[src/rtl/ps2_keycode_receiver.sv]
// PS/2 keyboard receiver: synchronises the keyboard pins, deserialises 11-bit frames
// and presents the last two good bytes as {previous, latest} with press/error strobes.
module ps2_keycode_receiver #(
  parameter int SYNC_STAGES    = 2,
  parameter int TIMEOUT_CYCLES = 100000
) (
  input  logic        clk,
  input  logic        reset,
  input  logic        ps2_clk,
  input  logic        ps2_data,
  output logic [15:0] keycode,
  output logic        byte_valid,
  output logic        make_strobe,
  output logic        frame_error
);

  localparam int TW = $clog2(TIMEOUT_CYCLES);
  localparam logic [TW-1:0] TIMER_LAST = TW'(TIMEOUT_CYCLES - 1);
  localparam logic [TW-1:0] TIMER_ONE  = TW'(1);

  typedef enum logic [1:0] {
    S_IDLE,
    S_DATA,
    S_PARITY,
    S_STOP
  } state_t;

  state_t                 state_q, state_d;
  logic [SYNC_STAGES-1:0] clk_sync_q, clk_sync_d;
  logic [SYNC_STAGES-1:0] data_sync_q, data_sync_d;
  logic                   clk_prev_q, clk_prev_d;
  logic [7:0]             shift_q, shift_d;
  logic [2:0]             bit_cnt_q, bit_cnt_d;
  logic                   parity_q, parity_d;
  logic [TW-1:0]          timer_q, timer_d;
  logic [15:0]            keycode_q, keycode_d;
  logic                   byte_valid_q, byte_valid_d;
  logic                   make_strobe_q, make_strobe_d;
  logic                   frame_error_q, frame_error_d;

  logic clk_s;
  logic data_s;
  logic fall;

  assign clk_s  = clk_sync_q[SYNC_STAGES-1];
  assign data_s = data_sync_q[SYNC_STAGES-1];
  assign fall   = clk_prev_q & ~clk_s;

  always_comb begin
    clk_sync_d    = {clk_sync_q[SYNC_STAGES-2:0], ps2_clk};
    data_sync_d   = {data_sync_q[SYNC_STAGES-2:0], ps2_data};
    clk_prev_d    = clk_s;
    state_d       = state_q;
    shift_d       = shift_q;
    bit_cnt_d     = bit_cnt_q;
    parity_d      = parity_q;
    timer_d       = timer_q;
    keycode_d     = keycode_q;
    byte_valid_d  = 1'b0;
    make_strobe_d = 1'b0;
    frame_error_d = 1'b0;

    if (state_q == S_IDLE) begin
      timer_d = '0;
      // A high level at the first falling edge is treated as a glitch, not a frame.
      if (fall && !data_s) begin
        state_d   = S_DATA;
        bit_cnt_d = 3'd0;
      end
    end else if (fall) begin
      timer_d = '0;
      case (state_q)
        S_DATA: begin
          shift_d   = {data_s, shift_q[7:1]};
          bit_cnt_d = bit_cnt_q + 3'd1;
          if (bit_cnt_q == 3'd7) state_d = S_PARITY;
        end
        S_PARITY: begin
          parity_d = data_s;
          state_d  = S_STOP;
        end
        S_STOP: begin
          state_d = S_IDLE;
          if (data_s && (^{shift_q, parity_q})) begin
            keycode_d     = {keycode_q[7:0], shift_q};
            byte_valid_d  = 1'b1;
            make_strobe_d = (shift_q != 8'hF0) && (shift_q != 8'hE0) &&
                            (keycode_q[7:0] != 8'hF0);
          end else begin
            frame_error_d = 1'b1;
          end
        end
        default: state_d = S_IDLE;
      endcase
    end else if (timer_q == TIMER_LAST) begin
      frame_error_d = 1'b1;
      state_d       = S_IDLE;
      shift_d       = 8'hFF;
      bit_cnt_d     = 3'd0;
      timer_d       = '0;
    end else begin
      timer_d = timer_q + TIMER_ONE;
    end
  end

  always_ff @(posedge clk or posedge reset) begin
    if (reset) begin
      state_q       <= S_IDLE;
      clk_sync_q    <= '1;
      data_sync_q   <= '1;
      clk_prev_q    <= 1'b1;
      shift_q       <= 8'hFF;
      bit_cnt_q     <= 3'd0;
      parity_q      <= 1'b1;
      timer_q       <= '0;
      keycode_q     <= 16'h0000;
      byte_valid_q  <= 1'b0;
      make_strobe_q <= 1'b0;
      frame_error_q <= 1'b0;
    end else begin
      state_q       <= state_d;
      clk_sync_q    <= clk_sync_d;
      data_sync_q   <= data_sync_d;
      clk_prev_q    <= clk_prev_d;
      shift_q       <= shift_d;
      bit_cnt_q     <= bit_cnt_d;
      parity_q      <= parity_d;
      timer_q       <= timer_d;
      keycode_q     <= keycode_d;
      byte_valid_q  <= byte_valid_d;
      make_strobe_q <= make_strobe_d;
      frame_error_q <= frame_error_d;
    end
  end

  assign keycode     = keycode_q;
  assign byte_valid  = byte_valid_q;
  assign make_strobe = make_strobe_q;
  assign frame_error = frame_error_q;

endmodule

[config.mk]
export PLATFORM = asap7
export DESIGN_NAME = ps2_keycode_receiver
export DESIGN_NICKNAME = d
export VERILOG_FILES = /design/src/rtl/ps2_keycode_receiver.sv
export SDC_FILE = /design/constraint.sdc
export NUM_CORES = 1
export LEC_CHECK = 0
export BUFFER_PORTS_ARGS = -buffer_cell BUFx2_ASAP7_75t_R
export CORE_MARGIN = 1
export CORE_UTILIZATION = 50
export CORNER = WC
export DETAILED_ROUTE_END_ITERATION = 8
export GPL_TIMING_DRIVEN = 1
export PLACE_DENSITY = 0.76
export SETUP_SLACK_MARGIN = 5.0
export SYNTH_ARGS = -nofsm -noshare
export SYNTH_HDL_FRONTEND = slang
export SYNTH_SLANG_ARGS = --single-unit
[constraint.sdc]
# times in ps, capacitances in fF
create_clock -name clk -period 1390 [get_ports clk]
set_input_delay 278 -clock clk [delete_from_list [all_inputs] [get_ports clk]]
set_output_delay 278 -clock clk [all_outputs]
set_load 5 [all_outputs]
# Word-level counts from Yosys, hierarchy flattened
# Index checks and enable logic that the tools add are counted.
# word_totals
out_inout_bits,19
ff_bits,55
in_bits,4
# op_classes
n_mux,30
n_bitwise,3
n_addsub,2
reduce_logical,14
n_eq_ne,12
# ops
op,n
$mux 17,3
$mux 8,3
$ne 8x8->1 const B,3
$add 17x1->17 const B,1
$eq 17x17->1 const B,1
$mux 3,5
$mux 1,13
$reduce_and 3->1,4
$mux 2,5
$reduce_xor 9->1,1
$eq 2x2->1 const B,2
$logic_and 1x1->1,4
$ne 2x1->1 const B,2
$ne 4x4->1 const B,1
$pmux 2 s2,1
$reduce_and 4->1,1
$add 3x1->3 const B,1
$eq 3x3->1 const B,1
$ne 3x1->1 const B,1
$reduce_bool 3->1,1
$eq 2x1->1 const B,1
$logic_not 2->1,1
$not 1->1,2
$reduce_bool 2->1,1
2 further kinds,2

# Logic depth before layout (Yosys ltp)
# Gate-level depths: netlist (run 1).
# depth
ltp_word,7
mapped_depth,7

# Worst setup path before layout (run 1)
# No wires, ideal clock.
# synth_path
path_type,reg-to-reg
startpoint,reg timer_q[0]
endpoint,reg timer_q[16]
arrival_ps,480.0
path_stages_with_launch,7
slack_ps,876.7
setup_time_ps,33.3
path_buffers,0
path_cell_list,DFFASRHQNx1 OR5x2 OR3x2 OR4x2 OR3x1 XOR2x2 AND2x4
# synth_via
elab_chain_cells,4
elab_cells_between_ends,5
# synth_lines
item,line_no,source
from (decl),35,"logic [TW-1:0] timer_q, timer_d;"
from (signal assigned),128,timer_q <= timer_d;
$add 17x1->17 / $eq 17x17->1 (equally long branches),"102, 95",
$mux 17 *,95,end else if (timer_q == TIMER_LAST) begin
$mux 17 *,70,end else if (fall) begin
$mux 17 *,63,if (state_q == S_IDLE) begin
net timer_d[16],35,
# Mark *: on every way through the listed nets, which the timed path passes. The rest lies on a longest branch.
# A chain may end at the register's enable or synchronous reset.

# Worst setup path in the final report (run 1)
# layout_path
startpoint,"reg keycode_q[6], in the netlist keycode[6]"
endpoint,out keycode[6]
# layout_lines
item,line_no,source
from (decl),36,"logic [15:0] keycode_q, keycode_d;"
from (signal assigned),129,keycode_q <= keycode_d;
to (decl),11,"output logic [15:0] keycode,"
# No word-level cell between the ends.

==> results of run 1 <==
## area by class of cell
cell class	instances	area share, %
tap	64	4.18
multi-input combinational	139	34.4
inverter	33	3.33
clock buffer	8	2.19
timing repair buffer	23	3.76
tie	55	5.39
sequential	55	46.7
## registers in the layout, summed over array words and instances (netlist names), 2 cells and up
register	count
timer_q	17
clk_sync_q	2
shift_q	8
data_sync_q	2
state_q	2
keycode	16
bit_cnt_q	3
## power by group through the flow
| stage | logic [mW] | clock network (mW) | registers (mW) |
|---|---|---|---|
| global route | 0.0561 | 0.0219 | 0.0493 |
| floorplan | 0.0501 | 0 | 0.0471 |
| global placement | 0.0528 | 0 | 0.0492 |
| detailed placement | 0.0535 | 0 | 0.0495 |
| CTS | 0.0536 | 0.0209 | 0.0485 |
| finish | 0.0532 | 0.0206 | 0.0484 |
## worst max-delay path, cell delays in order (launching register included)
cell and delay (ps):
DFFASRHQNx1 129, INVx1 23, BUFx2 45
## cell usage in the layout (no fill, tap or decap), drive strengths merged
| cell type | instances |
|---|---|
| AOI21 | 18 |
| XNOR2 | 8 |
| AND3 | 19 |
| AO221 | 1 |
| NAND2 | 18 |
| OR2 | 6 |
| NAND3 | 2 |
| XOR2 | 4 |
| OA22 | 1 |
| OR5 | 6 |
| OA211 | 1 |
| OA21 | 2 |
| AO21 | 4 |
| AND2 | 6 |
| NOR2 | 1 |
| DFFASRHQN | 55 |
| OAI21 | 4 |
| INV | 33 |
| OR3 | 9 |
| AND4 | 17 |
| OR4 | 2 |
| BUF | 31 |
| TIEHI | 55 |
| AOI22 | 9 |
| AO32 | 1 |
## worst paths after layout
| check | from | end | slack, ps | cells past startpoint |
|---|---|---|---|---|
| setup / recovery | keycode[6] | keycode[6] | 828 | 2 |
| hold / removal | data_sync_q[0] | data_sync_q[1] | 66 | 1 |
| setup reg to reg | timer_q[0] | timer_q[16] | 845 | 6 |
| hold reg to reg | data_sync_q[0] | data_sync_q[1] | 66 | 1 |
| max in group asynchronous | reset | shift_q[0] | 943 | 3 |
| min in group asynchronous | reset | timer_q[2] | 202 | 2 |
## metrics by stage
step | hold WS (ps) | cells | utilization (%) | setup slack [ps]
6_report | 66.0 | 377 | 59.4 | 828
4_1_cts | 66.5 | 377 | 59.4 | 824
3_5_place_dp | 68.9 | 369 | 58.1 | 846
5_1_grt | 67.9 | 377 | 59.4 | 811
3_3_place_gp | 67.8 | 369 | 58.1 | 847
2_1_floorplan | 67.2 | 291 | - | 738
## kinds of logic (layout without fill, tap and decap cells)
| logic type | Yosys count | in the layout | synth area share, % |
|---|---|---|---|
| AO/OA/AOI/OAI | 41 | 41 | 12.9 |
| other | 1 | 55 | 0.114 |
| flip-flops | 55 | 55 | 54.3 |
| XOR/XNOR | 12 | 12 | 5.05 |
| buffers and inverters | 42 | 64 | 5.62 |
| AND/OR/NAND/NOR | 86 | 86 | 22.0 |
## synthesized netlist by cell type
cell type    count  share of area, %
XNOR2x2          7               2.9
AND2x2           5               1.1
OA22x2           1              0.38
OA211x2          1              0.30
AND3x1          19               4.3
AND4x1          16               4.3
BUFx2            8               1.5
AOI22x1          9               3.4
OR5x1            3              0.91
XOR2x2           4               1.7
OR2x4            2              0.61
INVx1           32               3.6
AOI21x1         18               5.5
BUFx4f           1              0.30
OAI21x1          4               1.2
OA21x2           2              0.53
OR2x2            4              0.91
INVx2            1              0.15
NAND3x1          1              0.42
AND4x2           1              0.30
AO21x1           4              0.91
NOR2x1           1              0.23
OR3x2            1              0.27
NAND3x2          1              0.76
AND2x4           1              0.38
NAND2x1         18               4.1
OR4x2            1              0.30
DFFASRHQNx1     55                54
XNOR2x1          1              0.46
OR3x1            8               1.8
AO32x1           1              0.30
OR4x1            1              0.27
TIEHIx1          1              0.11
AO221x1          1              0.38
OR5x2            3               1.0
## per-layer routing
layer	vias up	GRT usage (%)
M1	901	-
M2	1340	15.4
M3	104	12.1
M4	14	2.12
M5	0	1.86
M6	0	0
M7	-	0
==> results.sh, run 1 <==
export IMPL_status="finished clean"
export IMPL_p_seq_share_pct=39.6
export IMPL_syn_area_per_cell_um2=0.162
export IMPL_dr_max_layer_used="M5"
export IMPL_grt_pass1_vias=2135
export IMPL_leakage_nw=435
export IMPL_crit_type="reg -> out"
export IMPL_port_buffer_count=22
export IMPL_placed_area_um2=43.6
export IMPL_cp_required_ps=1112
export IMPL_clk_pin_slew_ps=71
export IMPL_wire_per_inst_um=1.45
export IMPL_fmax_ghz=1.78
export IMPL_cts_hold_buf=0
export IMPL_dr_first_iter_drc_count=61
export IMPL_start_util_pct=51.1
export IMPL_totalWireLength_um=547
export IMPL_hold_viol=0
export IMPL_vdd_drop_max_mv=1.39
export IMPL_place_congestion=0.541
export IMPL_vias=2359
export IMPL_final_nets=316
export IMPL_cts_sinks=55
export IMPL_dieArea_um2=116
export IMPL_syn_area_um2=38.4
export IMPL_fin_skew_ps=9.06
export IMPL_synthCells=237
export IMPL_p_int_mw=0.0687
export IMPL_core_area_um2=75.1
export IMPL_route_m4_wl_um=46
export IMPL_worst_pin_slew_ps=235
export IMPL_fillers=398
export IMPL_syn_to_final_growth_pct=16.2
export IMPL_grt_max_degree=33
export IMPL_crit_path_max_fanout=4
export IMPL_final_antenna_net_count=0
export IMPL_cts_resized=0
export IMPL_cap_violations=0
export IMPL_p_clk_share_pct=16.8
export IMPL_die_w_um=10.8
export IMPL_setup_viol=0
export IMPL_fin_crit_ps=562
export IMPL_ys_warnings_count=1
export IMPL_critPathArrivalTime_ps=284
export IMPL_ctsHtreeMaxLevel=2
export IMPL_clock_latency_ps=86
export IMPL_synth_cell_types=35
export IMPL_drc=0
export IMPL_grt_overflow=0
export IMPL_p_comb_share_pct=43.5
export IMPL_swShare_pct=43.4
export IMPL_die_h_um=10.8
export IMPL_route_m3_wl_um=265
export IMPL_switching_power_mw=0.0530
export IMPL_grt_first_pass_wirelength_um=971
export IMPL_rsz0062_at_grt="no"
export IMPL_fp_row_count=32
export IMPL_dp_final_hpwl_um=407
export IMPL_fin_setup_tns_ps=0
export IMPL_fin_area_um2=44.6
export IMPL_hp_class="reg -> reg"
export IMPL_cts_buffer_depth=2
export IMPL_powerDensity_nw_per_um2=2740
export IMPL_drv_slew=0
export IMPL_drt_m2_wl_um=223
export IMPL_drive_gt1_share_pct=21.4
export IMPL_slew_headroom_pct=26.4
export IMPL_first_pass_iters=3
export IMPL_post_cts_setup_buffer_count=0
export IMPL_grt_usage_pct=6.37
export IMPL_ys_ff_latch=55
export IMPL_start_kind="flop"
export IMPL_p_total_mw=0.122
export IMPL_crit_path_end_kind="primary output"
export IMPL_viasPerCell=6.26
export IMPL_synth_seq_area_share_pct=54.3
export IMPL_seq_area_um2=20.8
export IMPL_numCtsBuffers=5
export IMPL_antennaDiodeCount=0
export IMPL_root_buffer="BUFx2"
export IMPL_fin_crit_sh_pct=40.4
export IMPL_multi_input_area_um2=15.4
export IMPL_cts_tree="done"
export IMPL_pin_count=23
Power figures use the tool's default switching activity.
==> inputs of run 2 (changes only) <==
==> constraint.sdc (replaced) <==
# times in ps, capacitances in fF
create_clock -name clk -period 553 [get_ports clk]
set_input_delay 110.6 -clock clk [delete_from_list [all_inputs] [get_ports clk]]
set_output_delay 110.6 -clock clk [all_outputs]
set_load 5 [all_outputs]
==> results.sh, run 2 (synthesis results as in run 1) <==
export IMPL_dp_final_hpwl_um=425
export IMPL_slowest_stage="DFFASRHQNx1"
export IMPL_viasPerCell=6.08
export IMPL_slew_headroom_pct=42.6
export IMPL_die_w_um=10.8
export IMPL_cap_violations=0
export IMPL_clock_latency_ps=88
export IMPL_cts_hold_buf=0
export IMPL_cts_tree="done"
export IMPL_route_m3_wl_um=280
export IMPL_leakage_nw=442
export IMPL_grt_first_pass_wirelength_um=971
export IMPL_dp_cells=380
export IMPL_regMostFlops="timer_q"
export IMPL_setup_viol=0
export IMPL_drive_gt1_share_pct=24.3
export IMPL_final_nets=328
export IMPL_crit_path_max_fanout=8
export IMPL_fillers=424
export IMPL_totalWireLength_um=567
export IMPL_cp_slowest_stage_delay_ps=118
export IMPL_crit_buf_inv=1
export IMPL_fin_setup_tns_ps=0
export IMPL_port_buffer_count=22
export IMPL_post_cts_setup_buffer_count=0
export IMPL_status="finished clean"
export IMPL_grt_usage_pct=6.46
export IMPL_grt_pass1_vias=2216
export IMPL_largest_reg_flops=17
export IMPL_drc=0
export IMPL_wire_per_inst_um=1.46
export IMPL_hold_viol=0
export IMPL_cp_required_ps=605
export IMPL_critPathArrivalTime_ps=582
export IMPL_antennaDiodeCount=0
export IMPL_drt_m2_wl_um=217
export IMPL_core_area_um2=75.1
export IMPL_rsz0062_at_grt="no"
export IMPL_cts_resized=0
export IMPL_fin_crit_ps=530
export IMPL_vdd_drop_max_mv=4.40
export IMPL_worst_pin_slew_ps=184
export IMPL_crit_type="reg -> reg"
export IMPL_fin_cells=389
export IMPL_dieArea_um2=116
export IMPL_fin_skew_ps=12.8
export IMPL_hp_class="in -> reg"
export IMPL_drv_slew=0
export IMPL_numCtsBuffers=5
export IMPL_final_antenna_net_count=0
export IMPL_fmax_ghz=1.89
export IMPL_start_kind="flop"
export IMPL_route_m4_wl_um=55
export IMPL_grt_overflow=0
export IMPL_ctsHtreeMaxLevel=2
export IMPL_cts_sinks=55
export IMPL_dr_first_iter_drc_count=81
export IMPL_syn_to_final_growth_pct=17.4
export IMPL_vias=2365
export IMPL_place_congestion=0.587
export IMPL_grt_max_degree=36
export IMPL_cts_buffer_depth=2
export IMPL_clk_pin_slew_ps=76
export IMPL_crit_family="simple AND/OR/NAND/NOR gates"
export IMPL_fp_row_count=32
export IMPL_powerDensity_nw_per_um2=6690
export IMPL_fin_crit_sh_pct=95.8
export IMPL_utilization_pct=60.0
export IMPL_start_util_pct=51.1
export IMPL_die_h_um=10.8
export IMPL_first_pass_iters=3
export IMPL_root_buffer="BUFx2"
export IMPL_pin_count=23
export IMPL_crit_path_end_kind="flop"
export IMPL_final_cell_mix="55 x DFFASRHQNx1, 55 x TIEHIx1, 41 x BUFx2"
export IMPL_cp_cell_sequence="OR5x2, BUFx2, OR5x2, AOI22x1, OAI21x1, AOI22x1"
==> run 2: through the flow <==
step / setup slack, ps / power (mW) / cell area, um2 / hold slack [ps]
after floorplan: 39.7 / 0.244 / 40.8 / 67.2
after global placement: 48.1 / 0.266 / 44.4 / 67.9
after detailed placement: 39.6 / 0.268 / 44.4 / 68.2
after CTS: 23.2 / 0.304 / 45.0 / 8.16
after global routing: 8.35 / 0.314 / 45.1 / 1.94
final: 23.4 / 0.302 / 45.1 / 10.9
==> run 2: final timing paths <==
| path | from | endpoint | slack, ps | cells after the start |
|---|---|---|---|---|
| min reg2reg | data_sync_q[0] | data_sync_q[1] | 65 | 1 |
| max reg2reg | timer_q[3] | shift_q[2] | 23 | 6 |
| min in group asynchronous | reset | timer_q[8] | 49 | 2 |
| min | ps2_clk | clk_sync_q[0] | 11 | 1 |
| max | timer_q[3] | shift_q[2] | 23 | 6 |
| max in group asynchronous | reset | keycode[0] | 333 | 3 |
==> run 2: where the power goes <==
| part | switching, mW | total [mW] | internal [mW] |
|---|---|---|---|
| clock | 0.0275 | 0.0375 | 0.0100 |
| sequential | 0.0230 | 0.119 | 0.0959 |
| combinational | 0.0865 | 0.145 | 0.0585 |
==> run 2: layout make-up <==
class / instances / area, um2 / area share [%]
sequential: 55 / 20.8 / 46.2
tie: 55 / 2.41 / 5.33
multi-input combinational: 139 / 15.4 / 34.0
inverter: 33 / 1.49 / 3.30
timing repair buffer: 35 / 2.55 / 5.66
tap: 64 / 1.87 / 4.14
clock buffer: 6 / 0.437 / 0.970
clock inverter: 2 / 0.146 / 0.323
==> run 2: metal layers <==
layer | global-route usage (%) | part of all wire, % | vias up
M5 | 1.90 | 2.1 | 0
M7 | 0 | 0 | -
M6 | 0 | 0 | 0
M4 | 2.01 | 9.7 | 14
M2 | 15.1 | 38 | 1317
M1 | - | - | 925
M3 | 12.8 | 49 | 109
